### src/rtl/pcs_rx_packet_pkg.sv
// Shared constants, state encodings and payload types for the PCS receive packet stage.
// The optional false-carrier reporting is selected in pcs_rx_packet by PCS_RX_FALSE_CARRIER_EN.
package pcs_rx_packet_pkg;

  localparam int unsigned CG_W    = 10;
  localparam int unsigned OCTET_W = 8;
  localparam int unsigned STATE_N = 9;

  localparam logic SYNC_OK   = 1'b1;
  localparam logic SYNC_FAIL = 1'b0;
  localparam logic TRUE      = 1'b1;
  localparam logic FALSE     = 1'b0;

  typedef enum logic [STATE_N-1:0] {
    LINK_FAILED     = 9'b000000001,
    WAIT_FOR_K      = 9'b000000010,
    RX_K            = 9'b000000100,
    IDLE_D          = 9'b000001000,
    FALSE_CARRIER   = 9'b000010000,
    START_OF_PACKET = 9'b000100000,
    RECEIVE         = 9'b001000000,
    EOP_T           = 9'b010000000,
    EOP_R           = 9'b100000000
  } rx_state_e;

  // Code-groups in abcdeifghj order, a at bit 9; _RDN / _RDP are the two disparity columns.
  localparam logic [CG_W-1:0] CG_K28_5_RDN = 10'b0011111010;
  localparam logic [CG_W-1:0] CG_K28_5_RDP = 10'b1100000101;
  localparam logic [CG_W-1:0] CG_K27_7_RDN = 10'b1101101000;
  localparam logic [CG_W-1:0] CG_K27_7_RDP = 10'b0010010111;
  localparam logic [CG_W-1:0] CG_K29_7_RDN = 10'b1011101000;
  localparam logic [CG_W-1:0] CG_K29_7_RDP = 10'b0100010111;
  localparam logic [CG_W-1:0] CG_K23_7_RDN = 10'b1110101000;
  localparam logic [CG_W-1:0] CG_K23_7_RDP = 10'b0001010111;
  localparam logic [CG_W-1:0] CG_D5_6_RDN  = 10'b1010010110;
  localparam logic [CG_W-1:0] CG_D5_6_RDP  = 10'b1010010110;
  localparam logic [CG_W-1:0] CG_D16_2_RDN = 10'b0110110101;
  localparam logic [CG_W-1:0] CG_D16_2_RDP = 10'b1001000101;

  localparam logic [OCTET_W-1:0] OCT_K28_5 = 8'hBC;
  localparam logic [OCTET_W-1:0] OCT_K27_7 = 8'hFB;
  localparam logic [OCTET_W-1:0] OCT_K29_7 = 8'hFD;
  localparam logic [OCTET_W-1:0] OCT_K23_7 = 8'hF7;
  localparam logic [OCTET_W-1:0] OCT_D5_6  = 8'hC5;
  localparam logic [OCTET_W-1:0] OCT_D16_2 = 8'h50;

  localparam logic [OCTET_W-1:0] GMII_PREAMBLE      = 8'h55;
  localparam logic [OCTET_W-1:0] GMII_FALSE_CARRIER = 8'h0E;
  localparam logic [OCTET_W-1:0] GMII_CARRIER_EXT   = 8'h0F;
  localparam logic [OCTET_W-1:0] GMII_EXT_ERROR     = 8'h1F;

  typedef struct packed {
    logic [OCTET_W-1:0] octet;
    logic               is_k;
    logic               valid;
  } dec_t;

endpackage

### src/rtl/pcs_rx_packet_decoder_10b8b.sv
// Combinational 10b/8b lookup; accepts either disparity column and never checks running disparity.
module decoder_10b8b
  import pcs_rx_packet_pkg::*;
(
  input  logic [CG_W-1:0] code_group,
  output dec_t            dec_c
);

  logic [4:0] six;
  logic       six_ok;
  logic [2:0] four;
  logic       four_ok;

  // 6b/5b sub-block (abcdei -> EDCBA)
  always_comb begin
    six    = 5'd0;
    six_ok = 1'b1;
    case (code_group[9:4])
      6'b100111, 6'b011000: six = 5'd0;
      6'b011101, 6'b100010: six = 5'd1;
      6'b101101, 6'b010010: six = 5'd2;
      6'b110001:            six = 5'd3;
      6'b110101, 6'b001010: six = 5'd4;
      6'b101001:            six = 5'd5;
      6'b011001:            six = 5'd6;
      6'b111000, 6'b000111: six = 5'd7;
      6'b111001, 6'b000110: six = 5'd8;
      6'b100101:            six = 5'd9;
      6'b010101:            six = 5'd10;
      6'b110100:            six = 5'd11;
      6'b001101:            six = 5'd12;
      6'b101100:            six = 5'd13;
      6'b011100:            six = 5'd14;
      6'b010111, 6'b101000: six = 5'd15;
      6'b011011, 6'b100100: six = 5'd16;
      6'b100011:            six = 5'd17;
      6'b010011:            six = 5'd18;
      6'b110010:            six = 5'd19;
      6'b001011:            six = 5'd20;
      6'b101010:            six = 5'd21;
      6'b011010:            six = 5'd22;
      6'b111010, 6'b000101: six = 5'd23;
      6'b110011, 6'b001100: six = 5'd24;
      6'b100110:            six = 5'd25;
      6'b010110:            six = 5'd26;
      6'b110110, 6'b001001: six = 5'd27;
      6'b001110:            six = 5'd28;
      6'b101110, 6'b010001: six = 5'd29;
      6'b011110, 6'b100001: six = 5'd30;
      6'b101011, 6'b010100: six = 5'd31;
      default:              six_ok = 1'b0;
    endcase
  end

  // 4b/3b sub-block (fghj -> HGF), primary and alternate x.7 both accepted
  always_comb begin
    four    = 3'd0;
    four_ok = 1'b1;
    case (code_group[3:0])
      4'b1011, 4'b0100:                   four = 3'd0;
      4'b1001:                            four = 3'd1;
      4'b0101:                            four = 3'd2;
      4'b1100, 4'b0011:                   four = 3'd3;
      4'b1101, 4'b0010:                   four = 3'd4;
      4'b1010:                            four = 3'd5;
      4'b0110:                            four = 3'd6;
      4'b1110, 4'b0001, 4'b0111, 4'b1000: four = 3'd7;
      default:                            four_ok = 1'b0;
    endcase
  end

  // Control code-groups override the data lookup; K23.7 shares its 6b part with D23
  always_comb begin
    dec_c = '0;
    case (code_group)
      CG_K28_5_RDN, CG_K28_5_RDP: dec_c = '{octet: OCT_K28_5, is_k: 1'b1, valid: 1'b1};
      CG_K27_7_RDN, CG_K27_7_RDP: dec_c = '{octet: OCT_K27_7, is_k: 1'b1, valid: 1'b1};
      CG_K29_7_RDN, CG_K29_7_RDP: dec_c = '{octet: OCT_K29_7, is_k: 1'b1, valid: 1'b1};
      CG_K23_7_RDN, CG_K23_7_RDP: dec_c = '{octet: OCT_K23_7, is_k: 1'b1, valid: 1'b1};
      default: begin
        dec_c.octet = {four, six};
        dec_c.is_k  = 1'b0;
        dec_c.valid = six_ok & four_ok;
      end
    endcase
  end

endmodule

### src/rtl/pcs_rx_packet.sv
// PCS receive packet stage: turns synchronized code-groups into GMII RXD/RX_DV/RX_ER, 1-cycle latency.
// Define PCS_RX_FALSE_CARRIER_EN to report false carrier (RX_ER=1, RXD=0x0E) while in FALSE_CARRIER.
module pcs_rx_packet
  import pcs_rx_packet_pkg::*;
#(
  parameter int unsigned DATA_W = 8
) (
  input  logic              clk,
  input  logic              rst_n,
  input  logic [CG_W-1:0]   rx_code_group,
  input  logic              rx_even,
  input  logic              sync_status,
  output logic [DATA_W-1:0] RXD,
  output logic              RX_DV,
  output logic              RX_ER,
  output logic              receiving
);

`ifdef PCS_RX_FALSE_CARRIER_EN
  localparam logic               FC_ER  = 1'b1;
  localparam logic [OCTET_W-1:0] FC_RXD = GMII_FALSE_CARRIER;
`else
  localparam logic               FC_ER  = 1'b0;
  localparam logic [OCTET_W-1:0] FC_RXD = 8'h00;
`endif

  rx_state_e state;
  dec_t      dec;

  decoder_10b8b u_decoder (
    .code_group (rx_code_group),
    .dec_c      (dec)
  );

  logic is_comma, is_sop, is_eop_t, is_ext_r, is_data, is_idle_d, k_even;

  always_comb begin
    is_comma  = dec.is_k && (dec.octet == OCT_K28_5);
    is_sop    = dec.is_k && (dec.octet == OCT_K27_7);
    is_eop_t  = dec.is_k && (dec.octet == OCT_K29_7);
    is_ext_r  = dec.is_k && (dec.octet == OCT_K23_7);
    is_data   = dec.valid && !dec.is_k;
    is_idle_d = is_data && ((dec.octet == OCT_D5_6) || (dec.octet == OCT_D16_2));
    k_even    = is_comma && rx_even;
  end

  // State and outputs together; every output defaults to idle each cycle
  always_ff @(posedge clk or negedge rst_n) begin
    if (!rst_n) begin
      state     <= LINK_FAILED;
      RXD       <= '0;
      RX_DV     <= 1'b0;
      RX_ER     <= 1'b0;
      receiving <= 1'b0;
    end else begin
      RXD       <= '0;
      RX_DV     <= 1'b0;
      RX_ER     <= 1'b0;
      receiving <= 1'b0;
      if (sync_status == SYNC_FAIL) begin
        state <= LINK_FAILED;
        // A frame in flight is closed with exactly one errored cycle
        if (RX_DV && (state != LINK_FAILED)) begin
          RX_DV <= 1'b1;
          RX_ER <= 1'b1;
        end
      end else begin
        case (state)
          LINK_FAILED: state <= WAIT_FOR_K;
          WAIT_FOR_K: begin
            if (k_even) state <= RX_K;
          end
          RX_K: state <= is_idle_d ? IDLE_D : WAIT_FOR_K;
          IDLE_D: begin
            if (is_comma) begin
              state <= RX_K;
            end else if (is_sop) begin
              state     <= START_OF_PACKET;
              RXD       <= DATA_W'(GMII_PREAMBLE);
              RX_DV     <= 1'b1;
              receiving <= 1'b1;
            end else begin
              state <= FALSE_CARRIER;
              RXD   <= DATA_W'(FC_RXD);
              RX_ER <= FC_ER;
            end
          end
          FALSE_CARRIER: begin
            if (k_even) begin
              state <= RX_K;
            end else begin
              RXD   <= DATA_W'(FC_RXD);
              RX_ER <= FC_ER;
            end
          end
          START_OF_PACKET, RECEIVE: begin
            if (is_data) begin
              state     <= RECEIVE;
              RXD       <= DATA_W'(dec.octet);
              RX_DV     <= 1'b1;
              receiving <= 1'b1;
            end else if (is_eop_t) begin
              state <= EOP_T;
            end else if (k_even) begin
              state <= RX_K;
              RX_DV <= 1'b1;
              RX_ER <= 1'b1;
            end else begin
              state     <= RECEIVE;
              RX_DV     <= 1'b1;
              RX_ER     <= 1'b1;
              receiving <= 1'b1;
            end
          end
          EOP_T: begin
            if (is_ext_r) begin
              state <= EOP_R;
            end else begin
              state <= WAIT_FOR_K;
              RXD   <= DATA_W'(GMII_CARRIER_EXT);
              RX_ER <= 1'b1;
            end
          end
          EOP_R: begin
            if (is_ext_r) begin
              RXD   <= DATA_W'(GMII_CARRIER_EXT);
              RX_ER <= 1'b1;
            end else if (is_comma) begin
              state <= RX_K;
            end else begin
              state <= WAIT_FOR_K;
              RXD   <= DATA_W'(GMII_EXT_ERROR);
              RX_ER <= 1'b1;
            end
          end
          default: state <= LINK_FAILED;
        endcase
      end
    end
  end

endmodule
### config.mk
export PLATFORM = ihp-sg13g2
export DESIGN_NAME = pcs_rx_packet
export DESIGN_NICKNAME = d
export VERILOG_FILES = /design/src/rtl/pcs_rx_packet_pkg.sv /design/src/rtl/pcs_rx_packet_decoder_10b8b.sv /design/src/rtl/pcs_rx_packet.sv
export SDC_FILE = /design/constraint.sdc
export NUM_CORES = 1
export LEC_CHECK = 0
export BUFFER_PORTS_ARGS = -buffer_cell sg13g2_buf_2
export CORE_MARGIN = 20
export CORE_UTILIZATION = 41
export DETAILED_ROUTE_END_ITERATION = 6
export PLACE_DENSITY = 0.65
export SLEW_MARGIN = 30
export SYNTH_ARGS = -nofsm -noshare
export SYNTH_HDL_FRONTEND = slang
export SYNTH_SLANG_ARGS = --single-unit
### constraint.sdc
create_clock -name clk -period 1.1 [get_ports clk]
set_input_delay 0.055 -clock clk [delete_from_list [all_inputs] [get_ports clk]]
set_output_delay 0.055 -clock clk [all_outputs]
set_load 0.02 [all_outputs]
Word level (Yosys, flattened, before mapping):

Cells that the tools add are included.

* bits in registers: 20
* input bits: 14
* word-level logic and storage cells: 170
* output and inout bits: 11

* mux-type cells: 43
* reduce and logical (&&, ||, !) cells: 35
* bitwise logic cells: 1
* equal/unequal tests: 86

Operators with widths (count)
* 5-bit one-hot mux with 31 select lines: 1
* 6-bit == test (second input constant): 23
* 6-bit by 5-bit == test with 1-bit output (second input constant): 14
* 9-bit one-hot mux with 7 select lines: 1
* 46-bit OR reduction: 1
* 2-bit OR reduction: 21
* 10-bit == test (second input constant): 4
* 8-bit == test (second input constant): 5
* 10-bit one-hot mux with 4 select lines: 1
* 6-bit by 4-bit == test with 1-bit output (second input constant): 6
* 9-bit 2-to-1 mux: 4
* 8-bit 2-to-1 mux: 4
* 8-bit one-hot mux with 4 select lines: 1
* 4-bit == test (second input constant): 7
* 7-bit 2-to-1 mux: 3
* 3-bit one-hot mux with 7 select lines: 1
* 10-bit by 8-bit == test with 1-bit output (second input constant): 2
* 6-bit by 3-bit == test with 1-bit output (second input constant): 3
* 1-bit 2-to-1 mux: 17
* 4-bit by 3-bit == test with 1-bit output (second input constant): 4
* 14-bit OR reduction: 1
* 6-bit 2-to-1 mux: 2
* 10-bit by 7-bit == test with 1-bit output (second input constant): 1
* 10-bit by 9-bit == test with 1-bit output (second input constant): 1
* 26 further kinds: 37

Depth between registers and ports, before layout:

Gate-level depths: netlist (run 1).

* depth after elaboration: 13
* depth in mapped cells: 10
* mapped depth without buffers: 8

Modules after synthesis:

A second synthesis (run 1) with hierarchy kept.

* cell total of the unflattened synthesis: 296
* area total of the unflattened synthesis: 3717.5 sq um

Modules (own cells, without submodules)
* pcs_rx_packet: area an instance 2075.6 sq um, sequential area each 979.8 sq um, times used 1, cells an instance 133
* decoder_10b8b: area an instance 1641.9 sq um, sequential area each 0.0 sq um, times used 1, cells an instance 163

Least setup slack after synthesis (run 1):

Ideal clock, no wire load.

* kind: register to register
* start point: register state[0]
* end point: register RXD[3]
* cell stages (with the launch flop): 9
* slack: -0.073 ns
* arrival: 1.057 ns
* buffers on the path: 1
* library setup time: 0.116 ns
* period minus slack after synthesis: 1.173 ns
* data required time: 0.984 ns
* cell sequence: dfrbpq_1 -> nor2b_2 -> nand4_1 -> nor2_1 -> nand2_1 -> or4_1 -> buf_2 -> a21oi_1 -> or2_1

* word-level cells in the longest chain between the ends: 4
* elaborated cells on any way between the ends: 8
* those cells by class: eq/ne (5); mux (2); reduce/logical (1)

RTL lines
* start, declared: RTL line pcs_rx_packet.sv:27 `rx_state_e state;`
* start signal, assigned: RTL line pcs_rx_packet.sv:73 `RX_K: state <= is_idle_d ? IDLE_D : WAIT_FOR_K;`
* 9-bit by 6-bit == test with 1-bit output / 9-bit by 7-bit == test with 1-bit output (equally long branches): RTL line pcs_rx_packet.sv:68 `case (state)`
* 2-bit OR reduction: RTL line pcs_rx_packet.sv:68
* 8-bit one-hot mux with 4 select lines (*): RTL line pcs_rx_packet.sv:68
* 8-bit 2-to-1 mux (*): RTL line pcs_rx_packet.sv:60 `if (sync_status == SYNC_FAIL) begin`
* end signal, assigned: RTL line pcs_rx_packet.sv:79 `RXD <= DATA_W'(GMII_PREAMBLE);`
* end signal, assigned: RTL line pcs_rx_packet.sv:84 `RXD <= DATA_W'(FC_RXD);`
* end signal, assigned: RTL line pcs_rx_packet.sv:92 `RXD <= DATA_W'(FC_RXD);`
* end, declared: RTL line pcs_rx_packet.sv:13 `output logic [DATA_W-1:0] RXD,`

Mark *: on every way between the ends. The rest lies on a longest branch, timed or not.
A chain may end at the register's enable or synchronous reset.

Worst setup path after layout (run 1):

* start point: register state[0]
* end point: register state[1]

* word-level cells in the longest chain between the ends: 4
* elaborated cells on any way between the ends: 16
* those cells by class: eq/ne (11); mux (2); reduce/logical (3)

RTL lines (RTL line)
* 9-bit by 2-bit == test with 1-bit output (tied with other cells): pcs_rx_packet.sv:68
* 2-bit OR reduction, on equally long branches
* 9-bit one-hot mux with 7 select lines / 3-bit by 2-bit inequality test with 1-bit output (equally long branches)
* 9-bit 2-to-1 mux / 2-bit AND reduction (equally long branches)

Several ways; a longest one is shown, not always the timed one.

==> results of run 1 <==
-- cell usage in the layout, fill, tap and decap left out, types with 5 or more instances in the layout --
| master | netlist | layout |
|---|---|---|
| nor2_1 | 29 | 20 |
| a21oi_1 | 17 | 12 |
| a22oi_1 | 9 | 9 |
| and2_1 | 7 | 7 |
| buf_1 | 0 | 100 |
| nor3_1 | 7 | 5 |
| or2_1 | 9 | 9 |
| nand3b_1 | 7 | 7 |
| buf_4 | 4 | 12 |
| nor4_2 | 5 | 7 |
| nand2_1 | 18 | 16 |
| buf_2 | 1 | 34 |
| nor2b_1 | 11 | 10 |
| o21ai_1 | 23 | 23 |
| buf_8 | 9 | 13 |
| nand3_1 | 14 | 14 |
| a21oi_2 | 2 | 7 |
| a21o_1 | 7 | 7 |
| nand4_1 | 10 | 10 |
| xor2_1 | 7 | 7 |
| inv_1 | 13 | 13 |
| dfrbpq_1 | 20 | 18 |
| nor2_2 | 2 | 11 |
| nand2b_1 | 10 | 9 |
-- metrics by stage --
step / worst slack (ps) / utilization, % / cell area, µm²
after floorplan: -24.9 / - / 3690
final: -84.5 / 57.2 / 4880
after detailed placement: -210 / 52.0 / 4440
after global placement: -181 / 52.0 / 4440
after CTS: -91.4 / 53.7 / 4580
after global routing: -140 / 57.2 / 4880
-- worst max-delay path: stages (launching register included) --
cell and delay, ps:
dfrbpq_1 190, nor2b_2 110, buf_2 90, nand3_1 140
buf_2 130, buf_2 80, nand2b_1 80, o21ai_1 90
a22oi_1 100, o21ai_1 60
-- state kept, by name, summed over array words and instances (netlist names) --
name       flops
receiving      1
RX_ER          1
RX_DV          1
state          9
RXD            8
-- report_power, final --
| group | switching [mW] | internal [mW] |
|---|---|---|
| logic | 0.305 | 0.299 |
| clock network | 0.153 | 0.167 |
| registers | 0.00995 | 1.02 |
-- per-layer routing --
| metal | global-route usage [%] | share of wire [%] | vias to the layer above | routed length, µm |
|---|---|---|---|---|
| Metal1 | - | - | 1255 | - |
| Metal2 | 17.8 | 56 | 1106 | 4980 |
| Metal3 | 9.34 | 39 | 99 | 3410 |
| Metal4 | 0 | 5.1 | 0 | 447 |
| Metal5 | 0 | 0 | - | 0 |
-- cell families after synthesis --
group	count (synthesis)
mux	1
simple gates	148
xor+xnor	8
flops	20
compound gates	62
buf+inv	30
-- how the worst max path moves through the flow --
stage / slack [ps] / depth (start not counted) / from / endpoint
after CTS: -90 / 8 / state[5] / RXD[3]
after global placement: -180 / 8 / rx_code_group[5] / state[1]
final: -80 / 9 / state[0] / state[1]
after detailed placement: -210 / 8 / rx_code_group[5] / state[1]
after floorplan: -20 / 8 / state[0] / RXD[3]
after global routing: -140 / 9 / state[0] / state[1]
-- repair_timing --
action                                 4_1_cts  5_1_grt
gates cloned                                 0        0
setup endpoints to repair                   16       20
resized for setup                            6       40
setup buffers                                7       14
pin swaps                                    9       32
endpoints found under the hold margin        0        0
-- cell type report --
cell class                      count  share of cell area, %
Clock buffer                        5                   1.49
Inverter                           13                   1.45
Multi-Input combinational cell    219                   47.4
Sequential cell                    20                   20.1
Timing Repair Buffer              154                   29.5
==> run_results.csv, run 1 <==
group,metric,value,unit
global_routing,grt_pass1_wl,13.5,mm
place,place_congestion,0.490,
run_status,status,"finished, violations left",
clocking,cts_max_path_buffers,2,
pwr,leakage,255,nW
clocking,cts_tree,"done",
finish,final_cells,411,
clocking,postCtsHoldBufs,0,
pwr,power,1.95,mW
worst_setup_path,start_kind,"register",
pwr,ir_worst_vdd,10.9,mV
worst_setup_path,r2r_cells,9,
timing,setup_violations,15,
routing,wl,8.83,mm
timing,max_clock_freq,844,MHz
global_routing,antenna_found_initial,0,
floorplan,rows,24,
floorplan,coreArea,0.00853,mm²
timing,tns,-660,ps
timing,skew,3.11,ps
routing,drt_pass1_iterations,4,
job,cap_violations,0,
timing,hold_violations,0,
logic_synthesis,synth-seq-cells,20,
logic_synthesis,synth_top_area_share,26.7,%
floorplan,n_tap_cell,0,
logic_synthesis,yosys.area_share.simple,39.0,%
worst_setup_path,arrival,1240,ps
worst_setup_path,r2r_start,"state[0]",
timing,final_max_slew_viol_count,0,
logic_synthesis,yosysWarnings,1,
logic_synthesis,synthTopCellsByCount,"nor2_1 (29), o21ai_1 (23), dfrbpq_1 (20), nand2_1 (18), a21oi_1 (17)",
finish,fill_cells,502,
clocking,cts_root_buf,"buf_4",
timing,worst_pin_slew,232,ps
routing,avgViaCountPerCell,5.99,
logic_synthesis,synth_top_area_cell,"dfrbpq_1",
clocking,clock_latency,190,ps
logic_synthesis,yosysMostFrequentCell,"nor2_1",
floorplan,initial_core_util,43.0,%
floorplan,num_io_pins,25,
timing,drv_fanout,0,
min_path,hold_end,"state[6]",
worst_setup_path,critPathKind,"reg -> reg",
finish,multi_input_area,0.00232,mm²
logic_synthesis,yosys-top-cells-area,"dfrbpq_1 (27%), buf_8 (5.8%), nor2_1 (5.7%), o21ai_1 (5.7%), a21oi_1 (4.2%)",
global_routing,grt_use_total,6.51,%
clocking,clkSlewWorstSetupHoldPaths,40,ps
place,dp.cells,389,
clocking,numCtsBuffers,5,
timing,rsz0062_at_grt,"yes",
timing,fin_ws,-84.5,ps
routing,drtIter0Drc,129,
floorplan,fp.dieArea,0.0181,mm²
place,port_buffers,24,
logic_synthesis,synth_ff_type,"dfrbpq_1",
routing,drc,0,
finish,fin_nets,427,
floorplan,fp.dieW,135,µm
min_path,hold_path_depth,2,
logic_synthesis,synth.distinct_cells,37,
timing,period_minus_slack,1180,ps
finish,drive_gt1_share,24.6,%
floorplan,die_h,135,µm
min_path,hp-class,"in -> reg",
logic_synthesis,synth_area,0.00367,mm²
worst_setup_path,rr_endpoint,"state[1]",
min_path,worstHoldStart,"rx_even",
routing,vias,2460,
logic_synthesis,seq_area_frac_synth,26.7,%
global_routing,grt_pass1_vias,2283,
logic_synthesis,synth_xor_area_share,3.17,%
global_routing,grt_max_degree,9,
pwr,power_density,400,mW/mm²
worst_setup_path,endpoint_kind,"register",
finish,syn2layout_area_growth,33.1,%
worst_setup_path,cp_max_fo,3,
timing,fin_crit_sh,108,%
routing,postRouteAntennaNets,0,
clocking,clkSinkCount,20,
finish,regArea,983,µm²
place,dp_hpwl,6.91,mm
logic_synthesis,synth_compound_area_share,17.4,%
worst_setup_path,r2r_slack,-80,ps
timing,timing.hold.ws,37.3,ps
clocking,htree_num_levels,2,
run_status,violations,"setup timing",
routing,wl_per_cell,21.5,µm
logic_synthesis,synth.area.mux_share,0.495,%
logic_synthesis,synth_cells,269,
timing,relSlewSlack,90.8,%
logic_synthesis,synth_comb_area_leader,"simple AND/OR/NAND/NOR gates",
logic_synthesis,synth.avg_cell_area,13.6,µm²
worst_setup_path,cp.required,1160,ps
logic_synthesis,syn_nets,283,
finish,insertedDiodeCount,0,
global_routing,grt-ovfl-total,0,
Power figures use the tool's default switching activity.
==> inputs of run 2 (changes only) <==
Settings changed: CTS_BUF_LIST set to sg13g2_buf_16.
==> run_results.csv, run 2 (synthesis gave the netlist of run 1 again) <==
group,metric,value,unit
run_status,status,"finished, violations left",
run_status,violations,"setup timing",
routing,drc,0,
worst_setup_path,start_kind,"register",
timing,rsz0062_at_grt,"yes",
worst_setup_path,crit_slowest_cell,"dfrbpq_1",
finish,syn2layout_area_growth,41.6,%
timing,setup_violations,17,
global_routing,grt-ovfl-total,0,
timing,tns,-987,ps
floorplan,rows,24,
global_routing,grt_pass1_vias,2365,
place,port_buffers,24,
routing,drtIter0Drc,226,
pwr,switching_share,21.5,%
floorplan,die_h,135,µm
worst_setup_path,cp.required,1100,ps
clocking,numCtsBuffers,5,
clocking,clkSlewWorstSetupHoldPaths,20,ps
place,dpl-instance-area,0.00444,mm²
clocking,cts_tree,"done",
job,cap_violations,0,
min_path,worstHoldStart,"rx_even",
worst_setup_path,r2r_slack,-110,ps
worst_setup_path,cpPeakStageDelay,180,ps
finish,final_common_cell,"buf_1",
global_routing,antenna_found_initial,0,
finish,largest_registers,"state x9, RXD x8",
clocking,cts_max_path_buffers,2,
finish,layout_common_cells,"buf_1 (112), buf_2 (33), o21ai_1 (23), dfrbpq_1 (19), nor2_1 (19)",
finish,design_area,0.00520,mm²
pwr,leakage,245,nW
clocking,cts_root_buf,"buf_16",
finish,largest_reg_flops,9,
clocking,clock_latency,130,ps
global_routing,grt_max_degree,9,
finish,largest-register,"state",
pwr,ir_worst_vdd,5.00,mV
worst_setup_path,crit_family,"simple AND/OR/NAND/NOR gates",
timing,final_max_slew_viol_count,0,
worst_setup_path,path_cells,"nor2b_2, buf_2, nand3_1, nand3b_1, nor2_2, or2_1, a22oi_1, o21ai_1",
pwr,p_switching,546,µW
finish,multi_input_area,0.00232,mm²
global_routing,grt_pass1_wl,14.0,mm
finish,fill_cells,471,
finish,fin_nets,439,
place,dp.cells,389,
floorplan,coreArea,0.00853,mm²
finish,final_util,60.9,%
min_path,hold_end,"state[6]",
floorplan,num_io_pins,25,
timing,timing.hold.ws,101,ps
routing,vias,2496,
pwr,power_frac_comb,24.8,%
timing,hold_violations,0,
timing,max_clock_freq,826,MHz
worst_setup_path,path_buf_inv,1,
routing,postRouteAntennaNets,0,
floorplan,initial_core_util,43.0,%
routing,wl,9.21,mm
pwr,intPower,2.00,mW
floorplan,fp.dieArea,0.0181,mm²
place,dp_slack,-210,ps
worst_setup_path,rr_endpoint,"state[1]",
finish,regArea,982,µm²
timing,period_minus_slack,1210,ps
timing,drv_fanout,0,
routing,drt_pass1_iterations,4,
pwr,p_clk_share,34.7,%
finish,drive_gt1_share,24.1,%
routing,wl_per_cell,21.8,µm
worst_setup_path,arrival,1210,ps
worst_setup_path,r2r_start,"state[0]",
worst_setup_path,cp_max_fo,4,
clocking,clkSinkCount,20,
finish,insertedDiodeCount,0,
pwr,power,2.54,mW
min_path,hold_path_depth,2,
pwr,power_density,489,mW/mm²
place,dp_hpwl,6.91,mm
timing,fin_ws,-111,ps
timing,fin_crit_sh,110,%
timing,skew,1.74,ps
clocking,postCtsHoldBufs,0,
timing,relSlewSlack,90.9,%
worst_setup_path,endpoint_kind,"register",
global_routing,grt_use_total,6.75,%
clocking,htree_num_levels,2,
floorplan,fp.dieW,135,µm
floorplan,n_tap_cell,0,
min_path,hp-class,"in -> reg",
place,place_congestion,0.490,
worst_setup_path,r2r_cells,8,
worst_setup_path,critPathKind,"reg -> reg",
timing,worst_pin_slew,229,ps
pwr,sequentialPowerShare,40.5,%
worst_setup_path,worstSetupPathDepth,8,
finish,final_cells,423,
routing,avgViaCountPerCell,5.90,
[run 2: power groups by stage]
stage	combinational, mW	sequential (mW)	clock, mW
global route	0.679	1.03	0.919
finish	0.630	1.03	0.884
global placement	0.492	1.03	0
floorplan	0.335	1.04	0
detailed placement	0.503	1.04	0
CTS	0.553	1.03	0.891
[run 2: area by class of cell]
cell class | count | share of cell area [%]
inverter | 13 | 1.40
multi-input combinational | 219 | 44.6
clock buffer | 5 | 4.36
timing repair buffer | 166 | 30.7
sequential | 20 | 18.9
[run 2: layer usage]
layer / vias up / track usage (%) / routed length [µm]
Metal1: 1275 / - / -
Metal2: 1125 / 18.7 / 5210
Metal3: 96 / 9.50 / 3520
Metal4: 0 / 0 / 478
Metal5: - / 0 / 0
[run 2: timing repair]
action,4_1_cts,5_1_grt
endpoints found under the setup margin,16,20
endpoints found under the hold margin,0,0
setup buffers,12,24
resized for setup,21,28
pin swaps,29,36
[run 2: how the worst max path moves through the flow]
| stage | from | endpoint | slack [ps] |
|---|---|---|---|
| 2_1_floorplan | state[0] | RXD[3] | -20 |
| 3_3_place_gp | rx_code_group[5] | state[1] | -180 |
| 3_5_place_dp | rx_code_group[5] | state[1] | -210 |
| 4_1_cts | state[5] | RX_ER | -80 |
| 5_1_grt | state[0] | state[1] | -190 |
| 6_report | state[0] | state[1] | -110 |
